===== src/rtl/rect_fill.sv =====
// rtl/rect_fill.sv - rectangle-fill engine feeding the frame-buffer write port
// Clips each command to the display and streams one pixel write per cycle, x-inner.
module rect_fill #(
  parameter int HD     = 1280,
  parameter int VD     = 1024,
  parameter int X_BITS = 11,
  parameter int Y_BITS = 11
) (
  input  logic              clk,
  input  logic              arstn,
  input  logic              cmd_valid_i,
  output logic              cmd_ready_o,
  input  logic [X_BITS-1:0] cmd_x0_i,
  input  logic [Y_BITS-1:0] cmd_y0_i,
  input  logic [X_BITS-1:0] cmd_x1_i,
  input  logic [Y_BITS-1:0] cmd_y1_i,
  input  logic [1:0]        cmd_color_i,
  input  logic              stall_i,
  output logic              we_o,
  output logic [X_BITS-1:0] addr_x_o,
  output logic [Y_BITS-1:0] addr_y_o,
  output logic [1:0]        color_o,
  output logic              busy_o,
  output logic              done_o
);

  localparam logic [X_BITS-1:0] X_MAX = X_BITS'(HD - 1);
  localparam logic [Y_BITS-1:0] Y_MAX = Y_BITS'(VD - 1);

  typedef enum logic [1:0] {IDLE, FILL, DONE} state_t;

  state_t            state, state_nx;
  logic [X_BITS-1:0] x0_q, x1c_q, cx;
  logic [Y_BITS-1:0] y1c_q, cy;
  logic [1:0]        color_q;
  logic [X_BITS-1:0] x1c;
  logic [Y_BITS-1:0] y1c;
  logic              empty, accept, last, advance;

  assign x1c     = (cmd_x1_i > X_MAX) ? X_MAX : cmd_x1_i;
  assign y1c     = (cmd_y1_i > Y_MAX) ? Y_MAX : cmd_y1_i;
  assign empty   = (cmd_x0_i > x1c) || (cmd_y0_i > y1c) ||
                   (cmd_x0_i > X_MAX) || (cmd_y0_i > Y_MAX);
  assign accept  = cmd_valid_i && (state == IDLE);
  assign last    = (cx == x1c_q) && (cy == y1c_q);
  assign advance = (state == FILL) && !stall_i;

  always_ff @(posedge clk) begin
    if (!arstn) begin
      state <= IDLE;
    end else begin
      state <= state_nx;
    end
  end

  always_comb begin
    state_nx    = state;
    cmd_ready_o = 1'b0;
    we_o        = 1'b0;
    busy_o      = 1'b0;
    done_o      = 1'b0;
    case (state)
      IDLE: begin
        cmd_ready_o = arstn;
        if (accept) state_nx = empty ? DONE : FILL;
      end
      FILL: begin
        busy_o = arstn;
        we_o   = arstn && !stall_i;
        if (!stall_i && last) state_nx = DONE;
      end
      DONE: begin
        busy_o   = arstn;
        done_o   = arstn;
        state_nx = IDLE;
      end
      default: state_nx = IDLE;
    endcase
  end

  // The cursor doubles as the write address; it stops on the last pixel so
  // the address outputs keep showing the final write after the command ends.
  always_ff @(posedge clk) begin
    if (!arstn) begin
      x0_q    <= '0;
      x1c_q   <= '0;
      y1c_q   <= '0;
      color_q <= '0;
      cx      <= '0;
      cy      <= '0;
    end else if (accept) begin
      x0_q    <= cmd_x0_i;
      x1c_q   <= x1c;
      y1c_q   <= y1c;
      color_q <= cmd_color_i;
      cx      <= cmd_x0_i;
      cy      <= cmd_y0_i;
    end else if (advance && !last) begin
      if (cx == x1c_q) begin
        cx <= x0_q;
        cy <= cy + Y_BITS'(1);
      end else begin
        cx <= cx + X_BITS'(1);
      end
    end
  end

  assign addr_x_o = cx;
  assign addr_y_o = cy;
  assign color_o  = color_q;

endmodule


===== config.mk =====
export PLATFORM = ihp-sg13g2
export DESIGN_NAME = rect_fill
export DESIGN_NICKNAME = d
export VERILOG_FILES = /design/src/rtl/rect_fill.sv
export SDC_FILE = /design/constraint.sdc
export NUM_CORES = 1
export LEC_CHECK = 0
export ABC_AREA = 1
export BUFFER_PORTS_ARGS = -buffer_cell sg13g2_buf_2
export CORE_MARGIN = 20
export CORE_UTILIZATION = 55
export DETAILED_ROUTE_END_ITERATION = 16
export PLACE_DENSITY = 0.89
export SYNTH_ARGS = -nofsm -noshare
export SYNTH_HDL_FRONTEND = slang
export SYNTH_SLANG_ARGS = --single-unit

===== constraint.sdc =====
create_clock -name clk -period 2.55 [get_ports clk]
set_input_delay 0.3825 -clock clk [delete_from_list [all_inputs] [get_ports clk]]
set_output_delay 0.3825 -clock clk [all_outputs]
set_load 0.02 [all_outputs]

=== Word level (Yosys, flattened, before mapping) ===
Cells that the tools add are included.

* Add/sub/neg operators: 2
* Magnitude comparators: 6
* Equality and inequality tests: 6
* Mux-type cells: 16
* Reductions and logical operators: 17

{| class="wikitable"
|+ Operators by type and width
! cell !! number
|-
| two-way mux 11 bit || 8
|-
| adder 11 x 1 -> 11 bit (second input constant) || 2
|-
| == test 11 bit || 2
|-
| greater-than comparator 11 x 10 -> 1 bit (second input constant) || 2
|-
| greater-than comparator 11 bit || 2
|-
| greater-than comparator 11 bit (second input constant) || 2
|-
| logical AND 1 bit || 6
|-
| two-way mux 2 bit || 3
|-
| two-way mux 1 bit || 4
|-
| one-hot mux 2 bit (2 select lines) || 1
|-
| AND reduction 2 bit || 2
|-
| nonzero test 2 bit || 2
|-
| logical OR 1 bit || 3
|-
| == test 2 x 1 -> 1 bit (second input constant) || 1
|-
| == test 2 bit (second input constant) || 1
|-
| logical NOT 1 bit || 2
|-
| logical NOT 2 bit || 1
|-
| inequality test 2 x 1 -> 1 bit (second input constant) || 1
|-
| inequality test 2 bit (second input constant) || 1
|-
| OR reduction 2 bit || 1
|}

* Register bits: 59
* Input bits: 50
* Word-level logic and storage cells: 54

=== Depth between registers and ports, before layout ===
Gate-level depths: netlist of run 1.

* Word-level depth: 9
* Depth in mapped cells: 17

=== Worst setup path after synthesis of run 1 ===
OpenSTA, ideal clock, no wires.

* Kind: register -> register
* From: register cx[0], in the netlist addr_x_o[0]
* To: register cy[7], in the netlist addr_y_o[7]
* Arrival: 1.369 ns
* Path slack: 1.057 ns
* Stages on the path, launching flop included: 16
* Buffers on the path: 3
* Cell sequence: dfrbpq_1 buf_8 xnor2_1 nand3_1 nor3_2 nand2_1 buf_4 inv_8 nand3_1 nand2_2 nand2_2 nand2_2 inv_8 buf_8 o21ai_1 a21oi_1

* Longest elaborated chain between the ends: 6
* Elaborated cells on any way between the ends: 7
* Those cells by class: 1 x eq/ne; 6 x reduce/logical

{| class="wikitable"
|+ Ends and longest elaborated chain
! item !! RTL line !! source
|-
| start: declaration || 33 || <nowiki>logic [X_BITS-1:0] x0_q, x1c_q, cx;</nowiki>
|-
| start signal: assignment || 96 || <nowiki>cx <= cmd_x0_i;</nowiki>
|-
| start signal: assignment || 100 || <nowiki>cx <= x0_q;</nowiki>
|-
| start signal: assignment || 103 || <nowiki>cx <= cx + X_BITS'(1);</nowiki>
|-
| == test 11 bit * || 45, 99 ||
|-
| logical AND 1 bit || 45 || <nowiki>assign last = (cx == x1c_q) && (cy == y1c_q);</nowiki>
|-
| logical NOT 1 bit || 98 || <nowiki>end else if (advance && !last) begin</nowiki>
|-
| logical AND 1 bit || 98 ||
|-
| nonzero test 2 bit (no source line) || - ||
|-
| AND reduction 2 bit (no source line) * || - ||
|-
| end signal: assignment || 97 || <nowiki>cy <= cmd_y0_i;</nowiki>
|-
| end signal: assignment || 101 || <nowiki>cy <= cy + Y_BITS'(1);</nowiki>
|-
| end: declaration || 34 || <nowiki>logic [Y_BITS-1:0] y1c_q, cy;</nowiki>
|}

Every way passes the cells marked *; elsewhere a longest branch is shown, timed or not.
A chain may end at the register's enable or synchronous reset.

=== Worst setup path after layout of run 1 ===
* From: register cx[0], in the netlist addr_x_o[0]
* To: register cy[1], in the netlist addr_y_o[1]

The elaborated chain is that of the path after synthesis.

==> results, run 1 <==
- The run finished, with violations left.
- The total overflow left after global routing is 0.
- After detailed routing, the average wire length per cell comes to 23.2 microns.
- The post-synthesis cell area is 6750 sq um.
- The detail route stage leaves a number of antenna-violating nets equal to 0.
- On the critical path the largest part of the delay comes from simple AND/OR/NAND/NOR gates.
- The nature of the critical path endpoint is a register.
- After clock tree synthesis, the setup repair step added 0 buffers.
- TritonCTS built the clock tree.
- The share of the clock period used by the worst path is 0.815.
- The cell taking the most area after synthesis is sg13g2_dfrbpq_1.
- Compared with the post-synthesis result, the final layout area differs by 22.8%.
- For the pin with the worst max-slew slack, the measured transition is 0.281 ns.
- The die is 151 microns wide.
- The total die area is 22700 sq um.
- The arrival time at the worst endpoint is 2.29 ns.
- The detailed router finished its first iteration with 292 violations.
- At the placement stage, the worst setup path has a slack of 0.488 ns.
- The average via count per standard cell is 5.76.
- The internal reg-to-reg setup slack is 0.47 ns.
- IR analysis of the VDD net gives a maximum drop of 5220 uV.
- The setup TNS after final layout is 0 ns.
- The number of clock buffers added by TritonCTS is 17.
- The number of global-route vias before repair is 3798.
- The critical path class is reg2reg.
- The number of fill cells in the layout is 591.
- The number of max-slew violations in the final report is 0.
- The synthesized area divided by synthesized cell count is 13.3 sq um.
- The cell repeated most along the worst path is sg13g2_nand2_2.
- The hold buffer count at CTS is 0.
- The reg-to-reg endpoint is addr_y_o[1].
- The length in cells of the worst reg-to-reg path is 14.
- In this run the critical register-to-register path is launched from addr_x_o[0].
- The cell count of the worst hold path is 3.
- The worst slew slack as a fraction of its limit is 0.888.
- For this run, the total global-route usage over all layers was measured as 0.0965.
- The share of synthesized area in the top cell type comes to 0.421.
- The number of warning messages in the yosys log is 1.
- The leakage power summed over all cells is 255 nW.
- Clock-pin slew was measured on the worst setup and hold paths at 0.03 ns.
- Pin placement for this block handled 78 I/O pins.
- The number of max-fanout violations in the final report was 1.
- In the routed design, unresolved DRC markers number 0.
- For this run, the post-layout net count is 718.
- STA classifies the critical path startpoint as a register.
- The clock drives 58 sinks.
- The number of setup violations in the final report is 0.
- The clock period could shrink to 2.08 ns.
- Max-cap violations in this run came to 0.
- The wire length of the first global-routing pass is 24200 microns.
- The count of buffers from port buffering is 77.
- The slowest library cell on the worst path is sg13g2_nand2_1.
- The startpoint of the worst hold path is cmd_color_i[1].
- During tapcell insertion the tool placed 0 well taps.
- In this run the core area contains 28 standard-cell rows.
- The register area share after synthesis is 0.421.
- The number of synthesized register bits is 58.
- Setup repair after global routing left no endpoint under its margin.
- The end point of the most critical hold path is color_o[1].
- Of all nets on the critical path, the largest fanout is 8.
- The critical path goes through xnor2_1 > nand3_1 > nor3_2 > nand2_1 > inv_8 > nand3_1 > nand2_2 > nand2_2 > nand2_2 > inv_8 > buf_1 > buf_1 > o21ai_1 > a21oi_1.
- On the worst path, the slowest cell contributes a delay of 0.26 ns.
- In this run the power density over the cells is 304 nW/um^2.
- By count the netlist is led by sg13g2_nand2_1, sg13g2_a21oi_1, sg13g2_nor2_1, sg13g2_dfrbpq_1, sg13g2_o21ai_1.
- The cell with the most instances after synthesis is sg13g2_nand2_1.
- The initial antenna violation count is 0.
- For the worst setup path, the data required time is 2.76 ns.
- The type of the worst min-delay path is in2reg.
- The count of distinct cell types in the synthesized netlist is 30.
- The top flip-flop cell by instance count after synthesis is sg13g2_dfrbpq_1.
- Between clock sinks in the finished design, the worst skew comes to 0.00474 ns.
- The global placement routability congestion is 0.501.
- Derived from the worst setup path, the maximum achievable clock frequency is 481 MHz.
- The final number of hold-violating endpoints was 0.
- The count of H-tree levels built during CTS is 4.
- The routed wire length is 15600 microns.
- The post-cts resize count is 0.
- The least setup slack across all paths after layout is 0.472 ns.
- The clock root buffer is sg13g2_buf_4.
- The core region is 11700 sq um.
- The first-pass iteration count of the detailed router is 4.
- The total vias in the final route is 3873.
- In the synthesized netlist, the number of instances is 509.
- Sorting the synthesized cells by area gives the leading types as sg13g2_dfrbpq_1, sg13g2_a21oi_1, sg13g2_nand2_1, sg13g2_o21ai_1, sg13g2_nor2_1.
- The number of buffer and inverter instances along the worst setup path is 4.
- The placed wire-length estimate is 12800 microns.
- The floorplan step set the die height to 151 microns.
- The checks that failed: max-fanout violations.
- Counting along the longest clock path gives a buffer depth of 2.
- Of the cells placed in the final design, the portion with a size suffix greater than 1 is 0.158.
- The maximum number of pins on one net before global-route repair is 17.
- At the later pin of the worst-skew pair, clock insertion delay measures 0.33 ns.
- The number of antenna diodes in the final layout is 0.
- The initial standard-cell utilization of the core is 0.577.
[through the flow]
step | cells | power [mW] | hold slack (ns) | util | cell area, sq um
after CTS | 672 | 2.52 | 0.213 | 0.709 | 8290
after global placement | 649 | 1.75 | 0.287 | 0.673 | 7860
after global routing | 672 | 2.61 | 0.197 | 0.709 | 8290
after detailed placement | 649 | 1.77 | 0.294 | 0.673 | 7860
final | 672 | 2.52 | 0.221 | 0.709 | 8290
after floorplan | 566 | 1.63 | 0.274 | - | 7160
[area by class of cell]
type	instances	area (sq um)	area share
timing repair buffer	106	909	0.110
clock inverter	6	32.7	0.00394
tie	58	421	0.0508
inverter	45	272	0.0328
clock buffer	17	392	0.0473
multi-input combinational	382	3420	0.413
sequential	58	2840	0.343
[worst max-delay path by stage]
| stage | start | to | slack [ns] | cells after the start |
|---|---|---|---|---|
| after floorplan | addr_x_o[0] | addr_y_o[7] | 1.06 | 15 |
| after global placement | addr_x_o[3] | addr_y_o[0] | 0.67 | 14 |
| after detailed placement | addr_x_o[3] | addr_y_o[1] | 0.49 | 14 |
| final | addr_x_o[0] | addr_y_o[1] | 0.47 | 14 |
| after CTS | addr_x_o[3] | addr_y_o[1] | 0.46 | 14 |
| after global routing | addr_x_o[3] | addr_y_o[1] | 0.29 | 14 |
[layout by cell type (no fill, tap or decap), types with 2 or more instances in the layout]
cell / instances
sg13g2_nand2b_1: 11
sg13g2_tiehi: 58
sg13g2_nand2_1: 81
sg13g2_nand4_1: 3
sg13g2_dfrbpq_1: 58
sg13g2_nor3_1: 14
sg13g2_buf_2: 77
sg13g2_inv_8: 2
sg13g2_a21oi_1: 75
sg13g2_or2_1: 3
sg13g2_nor2b_1: 12
sg13g2_and2_1: 3
sg13g2_xor2_1: 13
sg13g2_nor2_1: 65
sg13g2_a21o_1: 3
sg13g2_o21ai_1: 53
sg13g2_xnor2_1: 13
sg13g2_inv_1: 48
sg13g2_nand2_2: 4
sg13g2_buf_1: 29
sg13g2_buf_8: 16
sg13g2_nor2b_2: 3
sg13g2_nand3_1: 10
sg13g2_a22oi_1: 11
[logic make-up (layout without fill, tap and decap cells)]
group | Yosys count | after routing | synth area share
and+or+nand+nor | 212 | 212 | 0.251
AOI/OAI and AO/OA | 144 | 144 | 0.200
buffers and inverters | 68 | 174 | 0.0710
DFF | 58 | 58 | 0.421
xor gates and xnor gates | 26 | 26 | 0.0559
other | 1 | 58 | 0.00108
[worst register-to-register path, delay by kind of cell, from the launching register on]
family / cells / stage delay, ns
and+or+nand+nor: 7 / 0.97
buffers and inverters: 4 / 0.41
DFF: 1 / 0.25
AOI/OAI and AO/OA: 2 / 0.19
xor gates and xnor gates: 1 / 0.12
[report_power, final]
part	internal [mW]	total [mW]	switching, mW
Combinational	0.150	0.384	0.234
Clock	0.479	0.756	0.277
Sequential	1.33	1.38	0.0497
Total	1.96	2.52	0.561
[sequential cells by signal, summed over array words and instances, names as in the netlist]
register  cells
y1c_q        10
x1c_q        11
x0_q         11
addr_x_o     11
addr_y_o     11
state         2
color_o       2
[routing by layer]
layer | vias to the layer above | global-route usage | share of wire | routed length (microns)
Metal1 | 1987 | - | - | -
Metal2 | 1736 | 0.262 | 0.55 | 8590
Metal3 | 150 | 0.137 | 0.40 | 6200
Metal4 | 0 | 0.00248 | 0.050 | 777
Metal5 | - | 0 | 0 | 0
Note: power is estimated with default switching activity, not from simulation.
==> run 2: changes to the inputs <==
==> config.mk (replaced) <==
export PLATFORM = ihp-sg13g2
export DESIGN_NAME = rect_fill
export DESIGN_NICKNAME = d
export VERILOG_FILES = /design/src/rtl/rect_fill.sv
export SDC_FILE = /design/constraint.sdc
export NUM_CORES = 1
export LEC_CHECK = 0
export ABC_AREA = 0
export BUFFER_PORTS_ARGS = -buffer_cell sg13g2_buf_2
export CORE_MARGIN = 20
export CORE_UTILIZATION = 52
export DETAILED_ROUTE_END_ITERATION = 16
export PLACE_DENSITY = 0.88
export SYNTH_ARGS = -nofsm -noshare
export SYNTH_HDL_FRONTEND = slang
export SYNTH_SLANG_ARGS = --single-unit
==> constraint.sdc (replaced) <==
create_clock -name clk -period 1.69 [get_ports clk]
set_input_delay 0.2535 -clock clk [delete_from_list [all_inputs] [get_ports clk]]
set_output_delay 0.2535 -clock clk [all_outputs]
set_load 0.02 [all_outputs]
==> run 2 against run 1 <==
  * Clock-buffer cell count is the same
  * Sequential share of layout area is 1.5 points lower
  * Critical path depth down 6
  * Synthesized area grew 5.9%
  * Via count up 7.8%
  * Critical endpoint is now addr_y_o[6]
  * Largest power group unchanged
  * The run still ends with max-fanout violations unresolved
  * Routed wire length grew 8.1%
  * Cell count grew 0.89%
  * Maximum frequency increased by 32%
  * Hold slack got worse by 0.13 ns
  * Clock power up 51%
==> results, run 2 <==
- Status: finished, violations left (unchanged).
- Violations in the final reports: max-fanout violations (unchanged).
- The violation count after the first detailed-routing iteration is 325 (was 292).
- The nature of the critical path endpoint is a register (unchanged).
- The power per standard cell area is 444 nW/um^2 (was 304 nW/um^2).
- The number of global-route vias before repair is 3973 (was 3798).
- The count of buffers added by post-CTS timing repair for setup is 0 (unchanged).
- The count of max-cap constraint violations is 0 (unchanged).
- The switching power summed over all nets is 863 uW (was 561 uW).
- The area share of the largest cell type after synthesis was 0.397 (was 0.421).
- The number of nets in the final layout is 724 (was 718).
- The total routing resource utilization after global routing is 0.0940 (was 0.0965).
- The type of the worst min-delay path is in2reg (unchanged).
- The maximum VDD drop is 7050 uV (was 5220 uV).
- The routed wire length is 16800 microns (was 15600 microns).
- The maximum number of pins on one net before global-route repair is 17 (unchanged).
- The clock latency of the later-clocked register in the worst-skew pair came to 0.33 ns (about the same).
- The cell taking the most area after synthesis is sg13g2_dfrbpq_1 (unchanged).
- The register clock-pin slew on the reported worst setup and hold paths is 0.03 ns (about the same).
- The initial standard-cell utilization of the core is 0.540 (was 0.577).
- The first-pass iteration count of the detailed router is 5 (was 4).
- The number of synthesized register bits is 58 (unchanged).
- The leakage power summed over all cells was 332 nW (was 255 nW).
- The deepest clock path buffer count is 2 (unchanged).
- The die extent in y is 157 microns (was 151 microns).
- The post-synthesis cell area came to 7150 sq um (was 6750 sq um).
- The transition at the pin with the smallest max-transition slack came to 0.292 ns (was 0.281 ns).
- The slowest library cell on the worst path is sg13g2_and3_1 (was sg13g2_nand2_1).
- The number of clock sinks is 58 (unchanged).
- The upper clock frequency limit is 636 MHz (was 481 MHz).
- The total vias in the final route is 4177 (was 3873).
- The number of setup violations in the final report is 0 (unchanged).
- The floorplan die width came to 157 microns (was 151 microns).
- The number of buffers created by CTS is 17 (unchanged).
- The number of fill cells in the layout is 676 (was 591).
- The count of distinct cell types in the synthesized netlist is 31 (was 30).
- The I/O pin total is 78 (unchanged).
- The biggest cell delay along the critical path came to 0.25 ns (was 0.26 ns).
- The total die area was 24700 sq um (was 22700 sq um).
- The least setup slack across all paths after layout is 0.117 ns (was 0.472 ns).
- The total number of tap cells was 0 (unchanged).
- The placed wire-length estimate was 13600 microns (was 12800 microns).
- The number of max-slew violations in the final report is 0 (unchanged).
- The antenna diode count was 0 (unchanged).
- The setup TNS after final layout is 0 ns (unchanged).
- The synthesized area divided by synthesized cell count was 13.9 sq um (was 13.3 sq um).
- The switching share of power is 0.224 (was 0.222).
- The number of max-fanout violations in the final report came to 1 (unchanged).
- The relative contribution of the clock network to total power is 0.295 (was 0.300).
- The count of H-tree levels built during CTS is 4 (unchanged).
- The proportion of power drawn by flip-flops and latches is 0.544 (was 0.548).
- The post-synthesis cell count is 516 (was 509).
- The register area share after synthesis is 0.397 (was 0.421).
- The worst slew slack as a fraction of its limit is 0.884 (was 0.888).
- The wire length of the first global-routing pass was 26100 microns (was 24200 microns).
- The count of buffers from port buffering is 77 (unchanged).
- The layout overhead on the synthesized area came to 21.1% (was 22.8%).
- The worst clock skew is 0.00404 ns (was 0.00474 ns).
- The maximum fanout along the worst path is 7 (was 8).
- The final number of hold-violating endpoints came to 0 (unchanged).
- The area of the core region is 13200 sq um (was 11700 sq um).
- Top cell types by occurrence after synthesis: sg13g2_dfrbpq_1, sg13g2_nor2_1, sg13g2_a21oi_1, sg13g2_nor3_1, sg13g2_nand2_1 (was sg13g2_nand2_1, sg13g2_a21oi_1, sg13g2_nor2_1, sg13g2_dfrbpq_1, sg13g2_o21ai_1).
- The average via count per standard cell came to 6.16 (was 5.76).
- The standard-cell row count is 30 (was 28).
- The commonest non-fill, non-tap cell in the layout is sg13g2_buf_2 (was sg13g2_nand2_1).
- The number of warning messages in the yosys log is 1 (unchanged).
- The average routed wire per standard cell is 24.8 microns (was 23.2 microns).
- The internal reg-to-reg setup slack was 0.12 ns (was 0.47 ns).
- The global placement routability congestion came to 0.514 (was 0.501).
- The arrival time at the worst endpoint is 1.78 ns (was 2.29 ns).
- Leading cell types by total area after synthesis: sg13g2_dfrbpq_1, sg13g2_a21oi_1, sg13g2_nor3_1, sg13g2_xor2_1, sg13g2_nor2_1 (was sg13g2_dfrbpq_1, sg13g2_a21oi_1, sg13g2_nand2_1, sg13g2_o21ai_1, sg13g2_nor2_1).
- The top flip-flop cell by instance count after synthesis is sg13g2_dfrbpq_1 (unchanged).
- The final routed DRC violation total is 0 (unchanged).
- The startpoint kind of the worst setup timing path is a register (unchanged).
- The cell with the most instances after synthesis was sg13g2_dfrbpq_1 (was sg13g2_nand2_1).
- Top library cells by usage in the layout, fill and taps aside: sg13g2_buf_2, sg13g2_tiehi, sg13g2_dfrbpq_1, sg13g2_nor2_1, sg13g2_a21oi_1 (was sg13g2_nand2_1, sg13g2_buf_2, sg13g2_a21oi_1, sg13g2_nor2_1).
- The combinational fraction of design power was 0.161 (was 0.152).
- The sequential standard cell area was 2840 sq um (about the same).
- The multi-input gate area in the final layout is 3830 sq um (was 3420 sq um).
- The residual overflow from global routing is 0 (unchanged).
- The fraction of final layout cells sized beyond drive strength 1 is 0.149 (was 0.158).
- The clock tree from TritonCTS is done (unchanged).
- The initial antenna violation count is 0 (unchanged).
- The required time of the worst setup path was 1.90 ns (was 2.76 ns).
- The critical path class is reg2reg (unchanged).
- The final critical path time including I/O delays and setup is 1.57 ns (was 2.08 ns).
- The hold buffer count at CTS is 0 (unchanged).
- The post-cts resize count is 0 (unchanged).
- The design internal power is 2.98 mW (was 1.96 mW).
- The placement-stage worst setup slack was 0.0446 ns (was 0.488 ns).
- The number of antenna-violating nets in the routed design is 0 (unchanged).
- CP Cell Sequence: xor2_1 > nor4_1 > and3_1 > nand4_1 > buf_1 > nor3_1 > xnor2_1 > a21oi_1 (was xnor2_1 > nand3_1 > nor3_2 > nand2_1 > inv_8 > nand3_1 > nand2_2 > nand2_2 > nand2_2 > inv_8 > buf_1 > buf_1 > o21ai_1 > a21oi_1).
- The clock root buffer is sg13g2_buf_4 (unchanged).
- The share of the clock period used by the worst path is 0.931 (was 0.815).
[run 2: changes by cell type after synthesis, moves of 16 or more]
cell,before,now
sg13g2_a21oi_1,75,54
sg13g2_inv_1,42,23
sg13g2_nand2_1,81,41
sg13g2_nor3_1,14,50
sg13g2_o21ai_1,53,37
sg13g2_xor2_1,13,29
[run 2: final timing paths]
check	startpoint	to	depth (start not counted)
worst max register to register	addr_x_o[5]	addr_y_o[6]	8
worst max-delay path	addr_x_o[5]	addr_y_o[6]	8
worst min-delay path	cmd_color_i[1]	color_o[1]	3
worst min register to register	x0_q[9]	x0_q[9]	2
[run 2: layout make-up]
| class | instances | share of cell area |
|---|---|---|
| Clock inverter | 6 | 0.00377 |
| Timing Repair Buffer | 120 | 0.117 |
| Tie cell | 58 | 0.0486 |
| Inverter | 23 | 0.0145 |
| Clock buffer | 17 | 0.0453 |
| Multi-Input combinational cell | 396 | 0.442 |
| Sequential cell | 58 | 0.328 |
[run 2: critical path: cells and delay by family, from the launching register on]
family / cells / cell delay, ns
and+or+nand+nor: 4 / 0.72
xor gates and xnor gates: 2 / 0.26
AOI/OAI and AO/OA: 1 / 0.09
DFF: 1 / 0.24
buffers and inverters: 1 / 0.15
[run 2: metal layers]
metal / share of wire / global-route usage / up-vias / wire, microns
Metal5: 0.00036 / 0 / - / 6
Metal4: 0.075 / 0.00395 / 4 / 1260
Metal3: 0.43 / 0.143 / 252 / 7250
Metal2: 0.49 / 0.241 / 1833 / 8310
Metal1: - / - / 2088 / -
[run 2: metrics by stage]
stage	cell area (sq um)	power, mW	hold slack [ns]	cells	utilization
4_1_cts	8650	3.84	0.0903	678	0.654
5_1_grt	8660	3.98	0.0835	678	0.655
6_report	8660	3.85	0.0960	678	0.655
3_3_place_gp	8220	2.68	0.287	655	0.622
2_1_floorplan	7560	2.49	0.278	573	-
3_5_place_dp	8220	2.71	0.295	655	0.622
[run 2: cell families (layout without fill, tap and decap cells)]
logic type,after synthesis,count (layout),share of synthesized area
xor gates and xnor gates,43,43,0.0873
AOI/OAI and AO/OA,118,118,0.162
DFF,58,58,0.397
and+or+nand+nor,235,235,0.285
buffers and inverters,61,166,0.0673
other,1,58,0.00102
[run 2: power by group through the flow]
stage	Sequential [mW]	Combinational [mW]	Clock, mW
3_5_place_dp	2.11	0.604	0
5_1_grt	2.10	0.681	1.19
4_1_cts	2.09	0.609	1.14
2_1_floorplan	2.11	0.377	0
6_report	2.09	0.620	1.14
3_3_place_gp	2.10	0.582	0
==> run 3: changes to the inputs <==
--- a/config.mk
+++ b/config.mk
@@ -10,6 +10,7 @@
 export CORE_MARGIN = 20
 export CORE_UTILIZATION = 52
 export DETAILED_ROUTE_END_ITERATION = 16
+export GPL_TIMING_DRIVEN = 0
 export PLACE_DENSITY = 0.88
 export SYNTH_ARGS = -nofsm -noshare
 export SYNTH_HDL_FRONTEND = slang
==> run 3 against run 2 <==
  * The flow still finishes with violations (max-fanout violations)
  * Non-clock buffer count grew 12
  * Global-route usage up 0.96 points
  * Setup slack worse by 0.046 ns
  * Clock-buffer cell count unchanged
  * Die area unchanged
  * Sequential share of layout area is 0.73 points lower
==> results, run 3 (synthesized netlist as in run 2, its figures left out) <==
- The commonest non-fill, non-tap cell in the layout is sg13g2_buf_2 (unchanged).
- The worst clock skew is 0.00872 ns (was 0.00404 ns).
- The number of max-slew violations in the final report is 0 (unchanged).
- The residual overflow from global routing is 0 (unchanged).
- The total die area is 24700 sq um (unchanged).
- The number of buffers created by CTS came to 17 (unchanged).
- The combinational fraction of design power is 0.172 (was 0.161).
- The area of the core region is 13200 sq um (unchanged).
- The average via count per standard cell was 6.37 (was 6.16).
- The number of clock sinks was 58 (unchanged).
- The register clock-pin slew on the reported worst setup and hold paths is 0.03 ns (about the same).
- The first-pass iteration count of the detailed router was 4 (was 5).
- The power per standard cell area was 441 nW/um^2 (was 444 nW/um^2).
- The I/O pin total is 78 (unchanged).
- The setup TNS after final layout was 0 ns (unchanged).
- The deepest clock path buffer count came to 2 (unchanged).
- The number of antenna-violating nets in the routed design is 0 (unchanged).
- The critical path class is reg2reg (unchanged).
- The die extent in y came to 157 microns (unchanged).
- The required time of the worst setup path is 1.89 ns (was 1.90 ns).
- The startpoint of the worst hold path is cmd_color_i[1] (unchanged).
- The wire length of the first global-routing pass was 28300 microns (was 26100 microns).
- The upper clock frequency limit is 618 MHz (was 636 MHz).
- The maximum number of pins on one net before global-route repair was 17 (unchanged).
- The worst slew slack as a fraction of its limit is 0.878 (was 0.884).
- The layout overhead on the synthesized area was 24.0% (was 21.1%).
- The switching power summed over all nets is 899 uW (was 863 uW).
- The average routed wire per standard cell is 26.9 microns (was 24.8 microns).
- The number of global-route vias before repair is 4229 (was 3973).
- The arrival time at the worst endpoint is 1.82 ns (was 1.78 ns).
- The final number of hold-violating endpoints is 0 (unchanged).
- The leakage power summed over all cells is 325 nW (was 332 nW).
- The count of H-tree levels built during CTS came to 4 (unchanged).
- The relative contribution of the clock network to total power is 0.291 (was 0.295).
- The biggest cell delay along the critical path is 0.19 ns (was 0.25 ns).
- The cell count of the worst hold path is 3 (unchanged).
- The initial antenna violation count is 0 (unchanged).
- The standard-cell row count is 30 (unchanged).
- The maximum fanout along the worst path was 8 (was 7).
- The count of buffers from port buffering is 71 (was 77).
- Top library cells by usage in the layout, fill and taps aside: sg13g2_buf_2, sg13g2_tiehi, sg13g2_nor2_1, sg13g2_dfrbpq_1, sg13g2_a21oi_1 (was sg13g2_buf_2, sg13g2_tiehi, sg13g2_dfrbpq_1, sg13g2_nor2_1, sg13g2_a21oi_1).
- The startpoint kind of the worst setup timing path is a register (unchanged).
- The routed wire length is 18500 microns (was 16800 microns).
- The clock root buffer is sg13g2_buf_4 (unchanged).
- The fraction of final layout cells sized beyond drive strength 1 is 0.162 (was 0.149).
- The total power is 3.91 mW (was 3.85 mW).
- The startpoint of the most critical register-to-register path was addr_x_o[1] (was addr_x_o[5]).
- The placement-stage worst setup slack is 0.00530 ns (was 0.0446 ns).
- The hold buffer count at CTS is 0 (unchanged).
- The maximum VDD drop came to 20300 uV (was 7050 uV).
- The number of max-fanout violations in the final report is 1 (unchanged).
- The floorplan die width is 157 microns (unchanged).
- The antenna diode count is 0 (unchanged).
- The violation count after the first detailed-routing iteration came to 406 (was 325).
- The total routing resource utilization after global routing is 0.104 (was 0.0940).
- The number of setup violations in the final report was 0 (unchanged).
- The number of nets in the final layout is 736 (was 724).
- The total vias in the final route is 4394 (was 4177).
- The final routed DRC violation total is 0 (unchanged).
- Status: finished, violations left (unchanged).
- The type of the worst min-delay path is in2reg (unchanged).
- The least setup slack across all paths after layout was 0.0708 ns (was 0.117 ns).
- The switching share of power is 0.230 (was 0.224).
- The start point of the critical path was addr_x_o[1] (was addr_x_o[5]).
- The placed wire-length estimate is 14900 microns (was 13600 microns).
- The clock latency of the later-clocked register in the worst-skew pair is 0.34 ns (was 0.33 ns).
- Violations in the final reports: max-fanout violations (unchanged).
- The transition at the pin with the smallest max-transition slack came to 0.305 ns (was 0.292 ns).
- The total number of tap cells is 0 (unchanged).
- The final critical path time including I/O delays and setup is 1.62 ns (was 1.57 ns).
- The length in cells of the worst reg-to-reg path is 10 (was 8).
- The proportion of power drawn by flip-flops and latches was 0.537 (was 0.544).
- The initial standard-cell utilization of the core is 0.540 (unchanged).
- The nature of the critical path endpoint is a register (unchanged).
- The final core area utilization came to 0.670 (was 0.655).
- CP Cell Sequence: buf_8 > xor2_1 > nor4_2 > nand3_1 > o21ai_1 > and2_1 > buf_2 > buf_2 > a22oi_1 > a21oi_1 (was xor2_1 > nor4_1 > and3_1 > nand4_1 > buf_1 > nor3_1 > xnor2_1 > a21oi_1).
- The design internal power is 3.01 mW (was 2.98 mW).
- The share of the clock period used by the worst path is 0.958 (was 0.931).
- The slowest library cell on the worst path is sg13g2_dfrbpq_1 (was sg13g2_and3_1).
- The global placement routability congestion is 0.510 (was 0.514).
- The count of max-cap constraint violations is 0 (unchanged).
- The clock tree from TritonCTS is done (unchanged).
- The cell repeated most along the worst path is sg13g2_buf_2.
-- run 3: metal layers --
layer,global-route usage,vias up,wire [microns]
Metal3,0.153,305,7700
Metal2,0.269,1976,9230
Metal5,0,-,21
Metal1,-,2109,-
Metal4,0.00695,4,1590
-- run 3: worst paths after layout --
path | to | slack [ns]
min | color_o[1] | 0.09
max reg2reg | addr_x_o[2] | 0.07
max | addr_x_o[2] | 0.07
min reg2reg | x0_q[5] | 0.30
-- run 3: what timing repair did --
item / in CTS / in global routing
gates resized for setup: 3 / 10
pin swaps: 0 / 1
endpoints found under the setup margin: 11 / 21
setup buffers: 0 / 0
-- run 3: critical path, delay by kind of cell (launching register included) --
| kind | cells | cell delay, ns |
|---|---|---|
| buf+inv | 3 | 0.33 |
| xor+xnor | 1 | 0.11 |
| flops | 1 | 0.19 |
| simple gates | 3 | 0.47 |
| compound gates | 3 | 0.38 |
-- run 3: area by class of cell --
class	count	area, sq um
inverter	23	125
multi-input combinational	396	3870
buffer	37	350
sequential	58	2840
timing repair buffer	95	827
tie	58	421
clock buffer	17	392
clock inverter	6	32.7
fill	649	4360
-- run 3: stage by stage --
step	hold slack, ns	std cells	area (sq um)
2_1_floorplan	0.278	573	7560
3_3_place_gp	0.288	644	8210
3_5_place_dp	0.294	668	8380
4_1_cts	0.0808	691	8830
5_1_grt	0.0690	690	8860
6_report	0.0928	690	8860
-- run 3: power groups by stage --
stage	Clock, mW	Combinational (mW)	Sequential, mW
2_1_floorplan	0	0.377	2.11
3_3_place_gp	0	0.582	2.11
3_5_place_dp	0	0.638	2.11
4_1_cts	1.14	0.649	2.09
5_1_grt	1.20	0.727	2.11
6_report	1.14	0.671	2.10
